File: config.mk
export PLATFORM = asap7
export DESIGN_NAME = pc_redirect_unit_flat
export DESIGN_NICKNAME = d
export VERILOG_FILES = /design/src/rtl/pc_redirect_unit_pkg.sv /design/src/rtl/pc_redirect_unit_if.sv /design/src/rtl/pc_redirect_unit_prio_enc_n.sv /design/src/rtl/pc_redirect_unit.sv /design/src/flat_wrapper.sv
export SDC_FILE = /design/constraint.sdc
export NUM_CORES = 1
export LEC_CHECK = 0
export CAP_MARGIN = 20
export CORE_MARGIN = 1
export CORE_UTILIZATION = 25
export CORNER = TC
export CTS_CLUSTER_SIZE = 24
export DETAILED_ROUTE_END_ITERATION = 10
export DONT_BUFFER_PORTS = 1
export GPL_TIMING_DRIVEN = 0
export REMOVE_ABC_BUFFERS = 1
export SYNTH_ARGS = -nofsm -noshare
export SYNTH_HDL_FRONTEND = slang
export SYNTH_SLANG_ARGS = --single-unit
File: constraint.sdc
# times in ps, capacitances in fF
create_clock -name clk -period 450 [get_ports clk]
set_input_delay 0 -clock clk [delete_from_list [all_inputs] [get_ports clk]]
set_output_delay 0 -clock clk [all_outputs]
set_load 5 [all_outputs]
File: src/rtl/pc_redirect_unit_pkg.sv
// pc_redirect_unit_pkg: shared state type and index-width helper for the PC redirect unit
package pc_redirect_unit_pkg;
  typedef enum logic {RUN, HOLD} state_t;
  function automatic int idx_w(input int n);
    return (n <= 1) ? 1 : $clog2(n);
  endfunction
endpackage

File: src/rtl/pc_redirect_unit_if.sv
// pc_redirect_unit_if: fetch/redirect bus (stall, req, target in; pc, flush, pend, last_src, redirect_cnt out)
interface pc_redirect_unit_if
  import pc_redirect_unit_pkg::*;
#(
  parameter int WIDTH = 32,
  parameter int NSRC  = 4,
  parameter int CNT_W = 16
);
  localparam int SW = idx_w(NSRC);
  logic                  stall;
  logic [NSRC-1:0]       req;
  logic [NSRC*WIDTH-1:0] target;
  logic [WIDTH-1:0]      pc;
  logic                  flush;
  logic                  pend;
  logic [SW-1:0]         last_src;
  logic [CNT_W-1:0]      redirect_cnt;
  modport master (output stall, req, target, input pc, flush, pend, last_src, redirect_cnt);
  modport slave  (input stall, req, target, output pc, flush, pend, last_src, redirect_cnt);
endinterface

File: src/rtl/pc_redirect_unit_prio_enc_n.sv
// prio_enc_n: fixed-priority encoder (req in; idx of lowest set bit, valid out)
module prio_enc_n
  import pc_redirect_unit_pkg::*;
#(
  parameter int N = 4
) (
  input  logic [N-1:0]         req,
  output logic [idx_w(N)-1:0]  idx,
  output logic                 valid
);
  localparam int W = idx_w(N);
  always_comb begin
    idx = '0;
    for (int i = N - 1; i >= 0; i--) if (req[i]) idx = W'(i);
  end
  assign valid = |req;
endmodule

File: src/rtl/pc_redirect_unit.sv
// pc_redirect_unit: registered PC with prioritised redirects, stall hold, flush pulse and redirect count (clk, reset, bus)
module pc_redirect_unit
  import pc_redirect_unit_pkg::*;
#(
  parameter int              WIDTH    = 32,
  parameter int              NSRC     = 4,
  parameter int              INCR     = 2,
  parameter logic [WIDTH-1:0] RESET_PC = '0,
  parameter int              CNT_W    = 16
) (
  input logic              clk,
  input logic              reset,
  pc_redirect_unit_if.slave bus
);
  localparam int SW = idx_w(NSRC);
  state_t           state;
  logic [WIDTH-1:0] hold_tgt, win_tgt, tgt_ch;
  logic [SW-1:0]    hold_src, win, src_ch;
  logic             any, upd, apply;
  prio_enc_n #(.N(NSRC)) u_enc (.req(bus.req), .idx(win), .valid(any));
  assign win_tgt = bus.target[win*WIDTH +: WIDTH];
  assign upd     = any && (state == RUN || win < hold_src);
  assign apply   = !bus.stall && (state == HOLD || any);
  assign src_ch  = (state == HOLD && !upd) ? hold_src : win;
  assign tgt_ch  = (state == HOLD && !upd) ? hold_tgt : win_tgt;
  always_ff @(posedge clk) begin
    if (reset) begin
      state            <= RUN;
      bus.pc           <= RESET_PC;
      bus.flush        <= 1'b0;
      bus.pend         <= 1'b0;
      bus.last_src     <= '0;
      bus.redirect_cnt <= '0;
      hold_tgt         <= '0;
      hold_src         <= '0;
    end else begin
      bus.flush <= apply;
      if (apply) begin
        bus.pc           <= tgt_ch;
        bus.last_src     <= src_ch;
        bus.redirect_cnt <= (&bus.redirect_cnt) ? bus.redirect_cnt : bus.redirect_cnt + 1'b1;
        bus.pend         <= 1'b0;
        state            <= RUN;
      end else if (!bus.stall) begin
        bus.pc <= bus.pc + WIDTH'(INCR);
      end
      if (bus.stall && upd) begin
        hold_tgt <= win_tgt;
        hold_src <= win;
        bus.pend <= 1'b1;
        state    <= HOLD;
      end
    end
  end
endmodule

File: src/flat_wrapper.sv
// flat-port wrapper written by rule: the top's interface ports become plain ports
module pc_redirect_unit_flat import pc_redirect_unit_pkg::*;
#(
  parameter int              WIDTH    = 32,
  parameter int              NSRC     = 4,
  parameter int              INCR     = 2,
  parameter logic [WIDTH-1:0] RESET_PC = '0,
  parameter int              CNT_W    = 16
)
  (clk, reset, bus_stall, bus_req, bus_target, bus_pc, bus_flush, bus_pend, bus_last_src, bus_redirect_cnt);
  pc_redirect_unit_if #(.WIDTH(WIDTH), .NSRC(NSRC), .CNT_W(CNT_W)) bus_i ();
  input logic clk;
  input logic reset;
  input wire logic [$bits(bus_i.stall)-1:0] bus_stall;
  input wire logic [$bits(bus_i.req)-1:0] bus_req;
  input wire logic [$bits(bus_i.target)-1:0] bus_target;
  output wire logic [$bits(bus_i.pc)-1:0] bus_pc;
  output wire logic [$bits(bus_i.flush)-1:0] bus_flush;
  output wire logic [$bits(bus_i.pend)-1:0] bus_pend;
  output wire logic [$bits(bus_i.last_src)-1:0] bus_last_src;
  output wire logic [$bits(bus_i.redirect_cnt)-1:0] bus_redirect_cnt;
  assign bus_i.stall = bus_stall;
  assign bus_i.req = bus_req;
  assign bus_i.target = bus_target;
  assign bus_pc = bus_i.pc;
  assign bus_flush = bus_i.flush;
  assign bus_pend = bus_i.pend;
  assign bus_last_src = bus_i.last_src;
  assign bus_redirect_cnt = bus_i.redirect_cnt;
  pc_redirect_unit #(.WIDTH(WIDTH), .NSRC(NSRC), .INCR(INCR), .RESET_PC(RESET_PC), .CNT_W(CNT_W)) u_core (.clk(clk), .reset(reset), .bus(bus_i));
endmodule
File: asap7_excerpts/config.mk
# Excerpt of asap7/config.mk
# A value set with ?= is a default, which the design's own settings replace.
export DONT_USE_CELLS          = *x1p*_ASAP7* *xp*_ASAP7*
export DONT_USE_CELLS          += SDF* ICG*
export IO_PLACER_H             ?= M4
export IO_PLACER_V             ?= M5
export PLACE_DENSITY ?= 0.60
export MIN_ROUTING_LAYER       ?= M2
export MIN_CLK_ROUTING_LAYER   ?= M4
export MAX_ROUTING_LAYER       ?= M7
File: asap7_excerpts/tech.lef
# Excerpt of asap7/lef/asap7_tech_1x_201209.lef
LAYER M2
  TYPE ROUTING ;
  DIRECTION HORIZONTAL ;
  WIDTH 0.018 ;
  PITCH 0.045 0.036 ;
END M2
LAYER M3
  TYPE ROUTING ;
  DIRECTION VERTICAL ;
  PITCH 0.036 ;
  WIDTH 0.018 ;
END M3
LAYER M4
  TYPE ROUTING ;
  DIRECTION HORIZONTAL ;
  PITCH 0.048 ;
  WIDTH 0.024 ;
END M4
LAYER M5
  TYPE ROUTING ;
  DIRECTION VERTICAL ;
  PITCH 0.048 ;
  WIDTH 0.024 ;
END M5
LAYER M6
  TYPE ROUTING ;
  DIRECTION HORIZONTAL ;
  PITCH 0.064 ;
  WIDTH 0.032 ;
END M6
LAYER M7
  TYPE ROUTING ;
  DIRECTION VERTICAL ;
  PITCH 0.064 ;
  WIDTH 0.032 ;
  TYPE ROUTING ;
  DIRECTION VERTICAL ;
END M7
# Excerpt of asap7/lef/asap7sc7p5t_28_R_1x_220121a.lef
SITE asap7sc7p5t
  CLASS CORE ;
  SIZE 0.054 BY 0.270 ;
END asap7sc7p5t
File: asap7_excerpts/setRC.tcl
# Excerpt of asap7/setRC.tcl
# kohm/um and fF/um, for estimates until the routed wires are extracted.
set_layer_rc -layer M2 -resistance 4.62311E-02 -capacitance 1.84542E-01
set_layer_rc -layer M3 -resistance 3.63251E-02 -capacitance 1.53955E-01
set_layer_rc -layer M4 -resistance 2.03083E-02 -capacitance 1.89434E-01
set_layer_rc -layer M5 -resistance 1.93005E-02 -capacitance 1.71593E-01
set_layer_rc -layer M6 -resistance 1.18619E-02 -capacitance 1.76146E-01
set_layer_rc -layer M7 -resistance 1.25311E-02 -capacitance 1.47030E-01
set_wire_rc -signal -resistance 3.23151E-02 -capacitance 1.73323E-01
set_wire_rc -clock -resistance 5.13971E-02 -capacitance 1.44549E-01
File: asap7_excerpts/cells.lib
/* An excerpt, not the whole library; the values are those that the flow read. It holds, for a
   selection of cell families, the type with the most total area after synthesis of run 1. It also
   covers part of the worst setup path after layout of run 1. Some of that path's arcs have their
   delay table, in full. Further tables are examples, with their first few index points only. Units
   and nominal conditions, the same in each file, are given once. Other cells, attributes and tables
   are omitted. */
/* asap7/lib/NLDM/asap7sc7p5t_AO_RVT_TT_nldm_211120.lib.gz */
library (asap7sc7p5t_AO_RVT_TT_nldm_211120) {
  delay_model : table_lookup;
  capacitive_load_unit (1,ff);
  leakage_power_unit : "1pW";
  time_unit : "1ps";
  voltage_unit : "1V";
  nom_temperature : 25;
  nom_voltage : 0.7;
  operating_conditions (PVT_0P7V_25C) {
    process : 1;
    temperature : 25;
    voltage : 0.7;
  }
  cell (AO21x1_ASAP7_75t_R) {
    area : 0.08748;
    leakage_power () {
      value : 121.333;
    }
    pin (Y) {
      direction : output;
      function : "(A1 * A2) + (B)";
    }
    pin (A1) {
      direction : input;
      capacitance : 0.556025;
    }
    pin (A2) {
      direction : input;
      capacitance : 0.57002;
    }
    pin (B) {
      direction : input;
      capacitance : 0.570737;
    }
  }
}
/* asap7/lib/NLDM/asap7sc7p5t_OA_RVT_TT_nldm_211120.lib.gz */
library (asap7sc7p5t_OA_RVT_TT_nldm_211120) {
  cell (OA21x2_ASAP7_75t_R) {
    area : 0.10206;
    leakage_power () {
      value : 177.822;
    }
    pin (Y) {
      direction : output;
      function : "(A1 * B) + (A2 * B)";
    }
    pin (A1) {
      direction : input;
      capacitance : 0.554684;
    }
    pin (A2) {
      direction : input;
      capacitance : 0.584891;
    }
    pin (B) {
      direction : input;
      capacitance : 0.572654;
    }
  }
}
/* asap7/lib/NLDM/asap7sc7p5t_SEQ_RVT_TT_nldm_220123.lib */
library (asap7sc7p5t_SEQ_RVT_TT_nldm_220123) {
  power_lut_template (passive_power_template_7x1) {
    variable_1 : input_transition_time;
  }
  cell (DFFHQNx1_ASAP7_75t_R) {
    area : 0.2916;
    leakage_power () {
      value : 229.737;
    }
    pin (QN) {
      direction : output;
      function : "IQN";
    }
    pin (CLK) {
      direction : input;
      capacitance : 0.474736;
      internal_power () {
        when : "(!D * !QN)";
        fall_power (passive_power_template_7x1) {
          index_1 ("5, 10, 20");
          values ( \
            "0.573837, 0.570405, 0.564506" \
          );
        }
      }
    }
    pin (D) {
      direction : input;
      capacitance : 0.558822;
    }
    ff (IQN,IQNN) {
      clocked_on : "CLK";
      next_state : "!D";
    }
  }
}
/* asap7/lib/NLDM/asap7sc7p5t_SIMPLE_RVT_TT_nldm_211120.lib.gz */
library (asap7sc7p5t_SIMPLE_RVT_TT_nldm_211120) {
  lu_table_template (delay_template_7x7_x1) {
    variable_1 : input_net_transition;
    variable_2 : total_output_net_capacitance;
  }
  cell (AND3x1_ASAP7_75t_R) {
    area : 0.08748;
    leakage_power () {
      value : 100.76;
    }
    pin (Y) {
      direction : output;
      function : "(A * B * C)";
    }
    pin (A) {
      direction : input;
      capacitance : 0.589755;
    }
    pin (B) {
      direction : input;
      capacitance : 0.553015;
    }
    pin (C) {
      direction : input;
      capacitance : 0.55229;
    }
  }
  cell (NAND2x1_ASAP7_75t_R) {
    area : 0.08748;
    pin (Y) {
      direction : output;
      function : "(!A) + (!B)";
      timing () {
        related_pin : "B";
        timing_sense : negative_unate;
        timing_type : combinational;
        cell_rise (delay_template_7x7_x1) {
          index_1 ("5, 10, 20, 40, 80, 160, 320");
          index_2 ("0.72, 1.44, 2.88, 5.76, 11.52, 23.04, 46.08");
          values ( \
            "8.419, 11.4826, 17.3441, 28.825, 51.5979, 97.0323, 187.847", \
            "10.162, 13.1686, 19.0423, 30.5922, 53.3917, 98.8044, 189.635", \
            "13.3084, 16.7799, 22.6515, 34.1504, 57.0868, 102.469, 193.251", \
            "17.7759, 22.5123, 29.8862, 41.8162, 64.6018, 110.272, 200.694", \
            "24.1527, 30.6965, 40.686, 55.8825, 79.3889, 124.63, 215.237", \
            "33.4962, 42.2914, 56.0224, 77.1194, 108.249, 155.287, 246.146", \
            "47.5216, 58.9688, 78.0247, 106.629, 149.89, 212.137, 307.112" \
          );
        }
      }
    }
    pin (A) {
      direction : input;
      capacitance : 0.990183;
    }
    pin (B) {
      direction : input;
      capacitance : 0.990331;
    }
  }
  cell (OR2x2_ASAP7_75t_R) {
    area : 0.08748;
    pin (Y) {
      direction : output;
      function : "(A) + (B)";
      timing () {
        related_pin : "A";
        timing_sense : positive_unate;
        timing_type : combinational;
        cell_fall (delay_template_7x7_x1) {
          index_1 ("5, 10, 20, 40, 80, 160, 320");
          index_2 ("1.44, 2.88, 5.76, 11.52, 23.04, 46.08, 92.16");
          values ( \
            "23.2918, 26.7255, 32.4017, 42.4112, 61.4513, 99.0137, 173.956", \
            "24.6665, 28.09, 33.7801, 43.8243, 62.8844, 100.444, 175.38", \
            "27.2694, 30.695, 36.3814, 46.4346, 65.4767, 103.042, 177.969", \
            "31.9169, 35.3714, 41.1203, 51.1075, 70.1353, 107.706, 182.579", \
            "38.7276, 42.3863, 48.3044, 58.5858, 77.6791, 115.239, 190.132", \
            "48.0485, 51.9842, 58.2556, 68.774, 88.0652, 125.72, 200.74", \
            "60.8858, 65.2665, 72.0401, 82.9915, 102.564, 140.017, 214.952" \
          );
        }
      }
    }
    pin (A) {
      direction : input;
      capacitance : 0.506717;
    }
    pin (B) {
      direction : input;
      capacitance : 0.520764;
    }
  }
}
Word-level counts from Yosys, hierarchy flattened
Index checks and enable logic that the tools add are counted.

storage, ports and cells
  input port bits = 135
  output and inout port bits = 52
  bits in registers = 86

cells by class
  multiplexer cells = 10
  add/sub/neg operators = 2
  order comparisons = 1
  reduce and logical (&&, ||, !) cells = 12
  shift-type cells = 1
  bitwise gates (word level) = 2
  equality and inequality tests = 1

operator list
  kind                                                    count
  variable part select 128 x 8 -> 32 bit                  1
  two-way mux 32 bit                                      3
  adder 32 x 2 -> 32 bit (second input constant)          1
  adder 16 x 1 -> 16 bit (second input constant)          1
  AND reduction 16 bit                                    1
  two-way mux 2 bit                                       5
  logical AND 1 bit                                       4
  OR reduction 4 bit                                      1
  zero test 1 bit                                         2
  logical OR 1 bit                                        2
  < comparator 2 bit                                      1
  two-way mux 1 bit                                       2
  inequality test 2 x 1 -> 1 bit (second input constant)  1
  NOT 1 bit                                               2
  AND reduction 2 bit                                     1
  nonzero test 2 bit                                      1

Logic depth before layout (Yosys ltp)
Gate-level depths: netlist of run 1.

  depth after elaboration = 11
  gate-level depth with buffers = 9
  depth with buffers taken out = 6

By module
A second synthesis of run 1 with hierarchy kept.

unflattened totals
  cells, all modules = 809
  area, all modules = 90.877 um^2

by module, submodules not included
  module            cells an instance  instances  area an instance (um^2)
  pc_redirect_unit  803                1          90.323
  prio_enc_n        6                  1          0.554

Worst setup path before layout of run 1
Ideal clock, no wire load.

  kind = reg2reg
  start = reg, netlist name u_core.bus.pc[1]
  end = reg, netlist name u_core.bus.pc[30]
  path buffers = 0
  stages on the path, launching flop included = 7
  arrival time = 322.3 ps
  path slack = 107.4 ps
  clock period less this slack = 342.6 ps
  setup time = 20.3 ps
  path through = DFFHQNx1 > OR5x2 > OR4x2 > OR5x1 > OA33x2 > OAI21x1 > AO32x2

on the way
  cells in the longest elaborated chain, start to end = 3

RTL lines
  item                    line                    text
  adder 32 x 2 -> 32 bit  pc_redirect_unit.sv:45  bus.pc <= bus.pc + WIDTH'(INCR);
  two-way mux 32 bit      pc_redirect_unit.sv:44  end else if (!bus.stall) begin
  two-way mux 32 bit      pc_redirect_unit.sv:38  if (apply) begin

No other way between the ends. The select of a mux whose other input is x is not followed.
A chain may end at the register's enable or synchronous reset.

Final worst setup path of run 1
  start = in bus_req[3]
  end = reg, netlist name u_core.bus.pc[12]

on the way
  cells in the longest elaborated chain, start to end = 11
  elaborated cells on any way between the ends = 16

RTL lines
  item                                                                                             line                text
  from (decl)                                                                                      flat_wrapper.sv:15  input wire logic [$bits(bus_i.req)-1:0] bus_req;
  parallel branches: the longest is 11 deep, another holds variable part select 128 x 8 -> 32 bit  --

Several ways; the timed one is not identified.

Use of the excerpt's cells after synthesis of run 1
cells by type
  library cell      count  total area (um^2)
  DFFHQNx1          86     25.078
  AND3x1            85     7.436
  OA21x2            64     6.532
  AO21x1            71     6.211
  NAND2x1           53     4.636
  OR2x2             12     1.050
  other types (39)  399    38.899
  total             770    89.842

Cell delays on the worst setup path of the routed design of run 1
Extracted parasitics: loads include the wires, and delays are computed at the effective capacitance, not at the whole load.

launch
  kind = in2reg
  arrival at the input port = 0.0 ps

arc by arc
  library cell  timing arc  transitions   input wire delay (ps)  slew at the input (ps)  fanout  load capacitance (fF)  cell delay (ps)  arrival at the output (ps)
  OR2x2         A to Y      fall to fall  0.2                    0.7                     68      48.99                  94.4             94.6
  NAND2x1       B to Y      fall to rise  18.4                   196.5                   20      15.28                  132.1            245.0
  BUFx10        A to Y      rise to rise  6.3                    177.8                   19      14.63                  56.1             307.4
  AO221x1       B1 to Y     rise to rise  7.5                    35.3                    1       0.72                   31.9             346.8
  BUFx2         A to Y      rise to rise  0.1                    18.3                    1       0.64                   19.8             366.6
  OA21x2        B to Y      rise to rise  0.0                    7.4                     1       0.82                   20.7             387.4
  BUFx2         A to Y      rise to rise  0.1                    16.2                    2       1.98                   22.1             409.6
  AOI21x1       A2 to Y     rise to fall  0.3                    13.2                    1       0.58                   9.2              419.1
  BUFx2         A to Y      fall to fall  0.0                    13.2                    1       1.25                   20.9             440.0
  AOI21x1       A2 to Y     fall to rise  0.2                    9.0                     1       0.59                   10.8             451.0
  BUFx2         A to Y      rise to rise  0.0                    20.5                    1       0.63                   20.5             471.5

end of the path
  arrival time = 471.6 ps
  required time = 506.1 ps
  path slack = 34.5 ps

==> flow_metrics.tcl, run 1 <==
set metrics [dict create \
    leakage_nw 82.9 \
    p_switching_mw 0.201 \
    die_w_um 21.0 \
    max_freq_mhz 2410 \
    cp_top_family "simple AND/OR/NAND/NOR gates" \
    clock_power_share_pct 29.6 \
    max_stage_delay_cell_worst_path "NAND2x1_ASAP7_75t_R" \
    ys_seq_area_share_pct 27.9 \
    layout.cells.most_common_list "BUFx2_ASAP7_75t_R (122), DFFHQNx1_ASAP7_75t_R (86), AND3x1_ASAP7_75t_R (85)" \
    finalNetCount 982 \
    syn_inst 770 \
    worst_stage_delay_on_the_critical_path_ps 132 \
    portBuffers 0 \
    synthDistinctLibCells 45 \
    cts_tree "built" \
    routed_wl_um 2600 \
    crit_path_cell_trace "OR2x2 > NAND2x1 > BUFx10 > AO221x1 > BUFx2 > OA21x2 > BUFx2 > AOI21x1 > BUFx2 > AOI21x1 > BUFx2" \
    slew_violations 0 \
    critPathLaunchType "input pin" \
    grt_util_all_layers_pct 6.89 \
    drive_above_1_share_pct 36.6 \
    route.detailed.vias_per_inst 7.83 \
    worst-endpoint-arrival_ps 472 \
    grt_pass1_vias 7191 \
    cap_viol_max_count 0 \
    cts_num_sinks 86 \
    detailedRoute.firstPassIterationCount 4 \
    dr.first_iter.drc_count 229 \
    postSynth.asyncResetShare_pct 0 \
    result_of_the_run "complete, no violations" \
    detailed_place_hpwl_um 1790 \
    synth_top_area_share_pct 27.9 \
    powerDensity_nw_per_um2 6330 \
    netlist.top_cell.by_area "DFFHQNx1_ASAP7_75t_R" \
    power.share.sequential_pct 41.1 \
    setup.worst_path.class "input pin to register" \
    rsz_0062_raised_after_global_routing "false" \
    fin_worst_hold_slack_ps 1.90 \
    placement_rows 69 \
    mappedNetlistArea_sq_um 89.8 \
    utilization_pct 28.9 \
    grt_start_max_net_pins 73 \
    most_common_flop_cell_mapped_by_yosys "DFFHQNx1_ASAP7_75t_R" \
    clk-insertion-delay-late_ps 69 \
    hold_class "input pin to register" \
    worst-path-max-fanout 68 \
    internal_power_mw 0.444 \
    period_minus_slack_ps 416 \
    detail_route_m4_wl_um 334 \
    cp.required_ps 506 \
    vias 7748 \
    cts-root-buf "BUFx4_ASAP7_75t_R" \
    fillCellCount 1624 \
    first_pass_grt_wire_length_um 3750 \
    globalRoute.totalOverflow 0 \
    power.share.combinational_pct 29.3 \
    synth_area_per_cell_sq_um 0.117 \
    cts-resized-gates 0 \
    place_congestion 0.544 \
    drc_errors 0 \
    timing.slew.headroom_pct 21.0 \
    clk_pin_slew_ps 30 \
    area_growth_pct 13.4 \
    worstPathBufferInverterCount 5 \
    tightestPinTransition_ps 253 \
    layout_commonest_cell "BUFx2_ASAP7_75t_R" \
    n_antenna_cell 0 \
    coreArea_sq_um 352 \
    wirelength_m2_um 924 \
    path_common_cell "BUFx2_ASAP7_75t_R" \
    fp.dieH_um 21.0 \
    netSwitchingFraction_pct 31.2 \
    min_period_over_period_pct 92.3 \
    netlist_top_cells_area "DFFHQNx1_ASAP7_75t_R (28%), AND3x1_ASAP7_75t_R (8.3%), OA21x2_ASAP7_75t_R (7.3%)" \
    numCtsBuffers 9 \
    synth_seq_cells 86 \
    drt.antenna.violating_nets 0 \
    ys_warn_count 1 \
    num_io_pins 187 \
    endpoint_kind "register" \
    finalHoldViolations 0 \
    ctsLongestPathBuffers 2 \
    m3RoutedLength_um 1220 \
    timing.clock.skew_ps 6.79 \
    initial_core_util_pct 25.5 \
    design.die.area_sq_um 439 \
    peakVddDrop_uv 1700 \
    setup-violations-final 0 \
    post_drt_wl_per_cell_um 2.63 \
    ctsHtreeMaxLevel 3 \
]
[per-stage QoR]
step	cell area [sq um]	setup TNS (ps)	instances	setup WS [ps]	total power, mW
floorplan	84.3	-3172	705	-70.6	0.408
global placement	88.3	-12649	843	-213	0.430
detailed placement	89.7	0	850	7.48	0.434
CTS	101	0	978	31.6	0.646
global route	102	0	990	27.9	0.665
finish	102	0	990	34.5	0.645
[cells by family after synthesis]
logic type / count (synthesis) / synth area share [%]
flip-flops: 86 / 27.9
buffers and inverters: 142 / 9.92
AO/OA/AOI/OAI: 268 / 33.7
XOR/XNOR: 9 / 1.64
AND/OR/NAND/NOR: 265 / 26.8
[per-layer routing]
metal  up-vias  global-route usage [%]  part of all wire (%)
M1        2943                       -                     -
M2        4107                    14.2                    36
M3         575                    13.8                    47
M4         123                    3.76                    13
M5           0                    1.87                   4.7
M6           0                       0                     0
M7           -                       0                     0
[power groups by stage]
stage	Clock [mW]	Combinational [mW]	Sequential (mW)
after global placement	0	0.156	0.274
after CTS	0.193	0.188	0.265
after global routing	0.199	0.199	0.267
after floorplan	0	0.136	0.272
after detailed placement	0	0.159	0.274
final	0.191	0.189	0.265
[sequential cells by signal, indices dropped and copies added (netlist names)]
signal and cells:
u_core.bus.pc 32, u_core.bus.redirect_cnt 16, u_core.hold_src 2, u_core.bus.flush 1
u_core.bus.last_src 2, u_core.hold_tgt 32, u_core.bus.pend 1
[synth_stat cells (2+ instances only)]
cell,number
AOI221x1_ASAP7_75t_R,2
AO22x1_ASAP7_75t_R,4
BUFx6f_ASAP7_75t_R,5
OA21x2_ASAP7_75t_R,64
OR4x2_ASAP7_75t_R,3
AOI21x1_ASAP7_75t_R,8
AND2x2_ASAP7_75t_R,19
OR2x2_ASAP7_75t_R,12
INVx1_ASAP7_75t_R,76
AND4x1_ASAP7_75t_R,2
AND3x1_ASAP7_75t_R,85
OA211x2_ASAP7_75t_R,46
AO21x1_ASAP7_75t_R,71
AO32x1_ASAP7_75t_R,7
AO21x2_ASAP7_75t_R,2
AO31x2_ASAP7_75t_R,3
XNOR2x2_ASAP7_75t_R,7
NAND2x1_ASAP7_75t_R,53
BUFx2_ASAP7_75t_R,54
DFFHQNx1_ASAP7_75t_R,86
OR3x1_ASAP7_75t_R,26
OR5x1_ASAP7_75t_R,5
OR4x1_ASAP7_75t_R,23
XNOR2x1_ASAP7_75t_R,2
AOI211x1_ASAP7_75t_R,4
AO221x1_ASAP7_75t_R,39
NOR2x1_ASAP7_75t_R,31
OAI21x1_ASAP7_75t_R,14
[path summary, 6_finish.rpt]
path / from / endpoint / slack [ps] / cells after the start
setup / recovery: bus_req[3] / u_core.bus.pc[12] / 34 / 11
hold / removal: bus_target[86] / u_core.hold_tgt[22] / 2 / 5
setup reg to reg: u_core.bus.pc[1] / u_core.bus.pc[30] / 45 / 7
hold reg to reg: u_core.bus.last_src[0] / u_core.bus.last_src[0] / 61 / 1
[final cells by class]
cell class	count	area, sq um	area share [%]
well taps	138	4.02	3.95
flip-flops and latches	86	25.1	24.6
inverters	77	3.38	3.32
repair buffers	131	10.9	10.7
clock buffers	13	2.20	2.16
multi-input cells	542	55.9	54.8
clock inverters	3	0.496	0.486
[timing repair]
item	CTS	global route
hold buffers	112	10
hold endpoints to repair	69	10
setup buffers	0	0
[tightest hold or removal path: stages]
cell and delay [ps]:
AND3x1_ASAP7_75t_R 11, AO221x1_ASAP7_75t_R 21, BUFx2_ASAP7_75t_R 20, AO21x1_ASAP7_75t_R 20, AND3x1_ASAP7_75t_R 15
(Power assumes the default switching activity.)
==> inputs of run 2 (changes only) <==
==> constraint.sdc (replaced) <==
# times in ps, capacitances in fF
create_clock -name clk -period 450 [get_ports clk]
set_input_delay 112.5 -clock clk [delete_from_list [all_inputs] [get_ports clk]]
set_output_delay 112.5 -clock clk [all_outputs]
set_load 5 [all_outputs]
==> run 2 against run 1 <==
Effect of this change: global-route usage down 0.16 points; clock-buffer cell count unchanged; maximum frequency down 1.7%; highest routed layer unchanged.
==> flow_metrics.tcl, run 2 (synthesized netlist as in run 1, its figures left out) <==
set metrics [dict create \
    result_of_the_run "complete, no violations" \
    routed_wl_um 2540 \
    final_critical_path_setup_slack_ps 27.3 \
    cts_num_sinks 86 \
    worst-r2r-cell-count 6 \
    portBuffers 0 \
    m3RoutedLength_um 1160 \
    worst-endpoint-arrival_ps 485 \
    numCtsBuffers 9 \
    slew_violations 0 \
    vias 7238 \
    ctsHtreeMaxLevel 3 \
    placement_rows 69 \
    clk-insertion-delay-late_ps 69 \
    min_period_over_period_pct 93.9 \
    setup_fix_bufs_post_cts 0 \
    peakVddDrop_uv 1650 \
    cts_tree "built" \
    placement.setup.worst_slack_ps -105 \
    n_antenna_cell 0 \
    layout_commonest_cell "DFFHQNx1_ASAP7_75t_R" \
    die_w_um 21.0 \
    endpoint_kind "register" \
    cts-root-buf "BUFx4_ASAP7_75t_R" \
    max_freq_mhz 2370 \
    cp.required_ps 512 \
    grt_util_all_layers_pct 6.73 \
    area_growth_pct 3.25 \
    initial_core_util_pct 25.5 \
    powerDensity_nw_per_um2 6630 \
    fp.dieH_um 21.0 \
    crit_path_end "u_core.bus.pc[18]" \
    setup.worst_path.class "input pin to register" \
    period_minus_slack_ps 423 \
    place_congestion 0.544 \
    cts-hold-fix-buffers 0 \
    timing.rr.end "u_core.bus.pc[30]" \
    rsz_0062_raised_after_global_routing "false" \
    first_pass_grt_wire_length_um 3620 \
    drive_above_1_share_pct 26.2 \
    grt_start_max_net_pins 73 \
    timing.slew.headroom_pct 19.4 \
    critPathLaunchType "input pin" \
    leakage_nw 73.4 \
    cap_viol_max_count 0 \
    fillCellCount 1558 \
    num_io_pins 187 \
    totalPowerFinal_mw 0.615 \
    globalRoute.totalOverflow 0 \
    post_drt_wl_per_cell_um 2.93 \
    setup-violations-final 0 \
    critPathLaunch "bus_req[0]" \
    timing.clock.skew_ps 5.31 \
    post-route-cell-area_sq_um 92.8 \
    r2r-start "u_core.bus.pc[1]" \
    layout.cells.most_common_list "DFFHQNx1_ASAP7_75t_R (86), AND3x1_ASAP7_75t_R (85), INVx1_ASAP7_75t_R (76)" \
    worst-r2r-setup-slack_ps 60 \
    drt.antenna.violating_nets 0 \
    utilization_pct 26.3 \
    dr.first_iter.drc_count 212 \
    fin_worst_hold_slack_ps 35.1 \
    clk_pin_slew_ps 27 \
    tightestPinTransition_ps 258 \
    detailedRoute.firstPassIterationCount 4 \
    drc_errors 0 \
    grt_pass1_vias 6638 \
    finalNetCount 859 \
    detail_route_m4_wl_um 324 \
    worst-path-max-fanout 31 \
    detailed_place.area_sq_um 89.7 \
    hold_class "input pin to register" \
    biggest_regs "u_core.bus.pc x32, u_core.hold_tgt x32, u_core.bus.redirect_cnt x16" \
    design.die.area_sq_um 439 \
    ctsLongestPathBuffers 2 \
    finalHoldViolations 0 \
    route.detailed.vias_per_inst 8.35 \
    wirelength_m2_um 921 \
    coreArea_sq_um 352 \
    detailed_place_hpwl_um 1790 \
]
run 2: per-layer routing:
metal	share of wire [%]	vias to the layer above	track usage, %
M7	0	-	0
M6	0	0	0
M5	5.2	0	1.96
M4	13	121	3.63
M3	46	544	13.1
M2	36	3873	14.3
M1	-	2700	-
run 2: how the worst min path moves through the flow:
stage | start | to | slack, ps | cells after the start
3_3_place_gp | u_core.bus.last_src[0] | u_core.bus.last_src[0] | 58 | 1
3_5_place_dp | u_core.bus.last_src[0] | u_core.bus.last_src[0] | 60 | 1
5_1_grt | reset | u_core.bus.redirect_cnt[13] | 29 | 1
2_1_floorplan | u_core.bus.last_src[0] | u_core.bus.last_src[0] | 56 | 1
6_report | reset | u_core.bus.redirect_cnt[13] | 35 | 1
4_1_cts | reset | u_core.bus.redirect_cnt[13] | 33 | 1
run 2: per-stage QoR:
stage	std cells	setup TNS (ps)
2_1_floorplan	705	-10743
3_3_place_gp	843	-20323
3_5_place_dp	850	-5343
4_1_cts	867	0
5_1_grt	867	0
6_report	867	0
run 2: report_power, final:
part	internal, mW	total [mW]	switching (mW)
registers	0.247	0.265	0.0178
clock network	0.103	0.191	0.0884
logic	0.0719	0.159	0.0872
run 2: what timing repair did:
action / 4_1_cts / 5_1_grt
cloned: 1 / 0
setup endpoints to repair: 47 / 1
pin swaps: 0 / 0
resized for setup: 2 / 1
run 2: cell type report:
type | instances | area [sq um] | area share [%]
Clock buffer | 13 | 2.20 | 2.37
Clock inverter | 3 | 0.496 | 0.534
Timing Repair Buffer | 7 | 1.34 | 1.45
Sequential cell | 86 | 25.1 | 27.0
Tap cell | 138 | 4.02 | 4.34
Multi-Input combinational cell | 543 | 56.2 | 60.6
Inverter | 77 | 3.38 | 3.65
run 2: critical path: stages:
cell                 delay, ps
INVx1_ASAP7_75t_R          105
OA21x2_ASAP7_75t_R          52
OAI21x1_ASAP7_75t_R         49
BUFx6f_ASAP7_75t_R          43
AND2x2_ASAP7_75t_R          39
AO32x1_ASAP7_75t_R          42
OA211x2_ASAP7_75t_R         32
==> inputs of run 3 (changes only) <==
--- a/config.mk
+++ b/config.mk
@@ -12,7 +12,6 @@
 export CTS_CLUSTER_SIZE = 24
 export DETAILED_ROUTE_END_ITERATION = 10
 export DONT_BUFFER_PORTS = 1
-export GPL_TIMING_DRIVEN = 0
 export REMOVE_ABC_BUFFERS = 1
 export SYNTH_ARGS = -nofsm -noshare
 export SYNTH_HDL_FRONTEND = slang
==> run 3 against run 2 <==
Effect of this change: maximum frequency rose by 14%; clock-buffer cell count did not move; die area stayed put; sequential share of layout area rose by 0.18 points; first-iteration DRC count grew 9.9%; combinational power hardly changed; critical endpoint is now u_core.bus.pc[27]; final area shrank 0.66%.
==> flow_metrics.tcl, run 3 (synthesized netlist as in run 1, its figures left out) <==
set metrics [dict create \
    setup.worst_path.class "register to register" \
    multiInputGateArea_sq_um 55.9 \
    setup_fix_bufs_post_cts 0 \
    max_freq_mhz 2690 \
    stdcell_count 874 \
    wirelength_m2_um 915 \
    fp.dieH_um 21.0 \
    num_io_pins 187 \
    drc_errors 0 \
    cts_num_sinks 86 \
    drt.antenna.violating_nets 0 \
    clk-insertion-delay-late_ps 68 \
    fillCellCount 1579 \
    detailed_place_hpwl_um 1840 \
    result_of_the_run "complete, no violations" \
    peakVddDrop_uv 1960 \
    grtUsagem4_pct 3.42 \
    post_drt_wl_per_cell_um 2.83 \
    biggest_regs "u_core.bus.pc x32, u_core.hold_tgt x32, u_core.bus.redirect_cnt x16" \
    detailed_place.area_sq_um 90.1 \
    coreArea_sq_um 352 \
    n_antenna_cell 0 \
    detailedRoute.firstPassIterationCount 4 \
    fin_worst_hold_slack_ps 36.5 \
    m3RoutedLength_um 1120 \
    m3_track_utilization_from_global_routing_pct 12.7 \
    placement_rows 69 \
    layout_commonest_cell "DFFHQNx1_ASAP7_75t_R" \
    dr.first_iter.drc_count 233 \
    ctsHtreeMaxLevel 3 \
    first_pass_grt_wire_length_um 3620 \
    cts-resized-gates 0 \
    slew_violations 0 \
    cts-root-buf "BUFx4_ASAP7_75t_R" \
    grt_util_all_layers_pct 6.63 \
    place_congestion 0.554 \
    route.detailed.vias_per_inst 8.30 \
    finalNetCount 866 \
    period_minus_slack_ps 371 \
    worst-path-max-fanout 9 \
    hold_class "input pin to register" \
    post-route-cell-area_sq_um 92.1 \
    critPathLaunchType "register" \
    rsz_0062_raised_after_global_routing "false" \
    initial_core_util_pct 25.5 \
    totalNegativeSetupSlack_ps 0 \
    clk_pin_slew_ps 26 \
    design.die.area_sq_um 439 \
    cts-hold-fix-buffers 0 \
    place.detailed.instances 858 \
    leakage_nw 72.5 \
    powerDensity_nw_per_um2 6360 \
    timing.slew.headroom_pct 46.5 \
    ctsLongestPathBuffers 2 \
    globalRoute.totalOverflow 0 \
    endpoint_kind "register" \
    layout.cells.most_common_list "DFFHQNx1_ASAP7_75t_R (86), AND3x1_ASAP7_75t_R (85), INVx1_ASAP7_75t_R (76)" \
    area_growth_pct 2.56 \
    drive_above_1_share_pct 26.6 \
    detail_route_m4_wl_um 305 \
    globalRoute.busiestLayer "M2" \
    tightestPinTransition_ps 171 \
    portBuffers 0 \
    grt_util_m2_pct 14.4 \
    numCtsBuffers 9 \
    worst-endpoint-arrival_ps 425 \
    finalHoldViolations 0 \
    cts_tree "built" \
    die_w_um 21.0 \
    vias 7251 \
    area.sequential_sq_um 25.1 \
    routed_wl_um 2470 \
    cap_viol_max_count 0 \
    grt_pass1_vias 6725 \
    min_period_over_period_pct 82.5 \
    timing.clock.skew_ps 5.70 \
    grt_start_max_net_pins 66 \
    cp.required_ps 504 \
    setup-violations-final 0 \
]
==> run 3: cell count changes in the layout (fill, tap and decap cells not counted), sizes merged <==
cell	delta
AO31	-1
BUF	+8
INV	+1
CKINVDC	-1
==> run 3: power by group <==
part / internal (mW) / switching (mW)
registers: 0.247 / 0.0178
logic: 0.0708 / 0.0856
clock network: 0.0820 / 0.0822
total: 0.400 / 0.186
==> run 3: per-layer routing <==
layer	share of wire, %	up-vias
M1	-	2710
M2	37	3916
M3	45	506
M4	12	119
M5	5.3	0
M6	0	0
M7	0	-
==> run 3: critical path, cell delays in order (launching register included) <==
cell                  delay, ps
DFFHQNx1_ASAP7_75t_R         73
OR5x2_ASAP7_75t_R            68
OR4x2_ASAP7_75t_R            66
BUFx3_ASAP7_75t_R            37
OR4x1_ASAP7_75t_R            46
OR3x1_ASAP7_75t_R            32
AND3x1_ASAP7_75t_R           19
AOI221x1_ASAP7_75t_R         15
==> run 3: cell type report <==
class                   count  share of cell area [%]
inverters                  77                    3.67
flip-flops and latches     86                    27.2
repair buffers             15                    1.87
multi-input cells         542                    60.6
clock inverters             3                   0.269
well taps                 138                    4.37
clock buffers              13                    1.99
==> run 3: through the flow <==
step | setup WS [ps] | total power [mW] | util, %
6_report | 78.7 | 0.586 | 26.2
5_1_grt | 69.5 | 0.604 | 26.2
4_1_cts | 79.7 | 0.589 | 26.2
3_5_place_dp | 58.7 | 0.433 | 25.6
3_3_place_gp | 59.3 | 0.432 | 25.6
2_1_floorplan | -183 | 0.408 | -
==> run 3: path summary, 6_finish.rpt <==
check	startpoint	endpoint	slack, ps	cells past startpoint
hold / removal	reset	u_core.bus.redirect_cnt[13]	36	1
setup reg to reg	u_core.bus.pc[2]	u_core.bus.pc[27]	79	7
hold reg to reg	u_core.bus.last_src[0]	u_core.bus.last_src[0]	59	1
setup / recovery	u_core.bus.pc[2]	u_core.bus.pc[27]	79	7
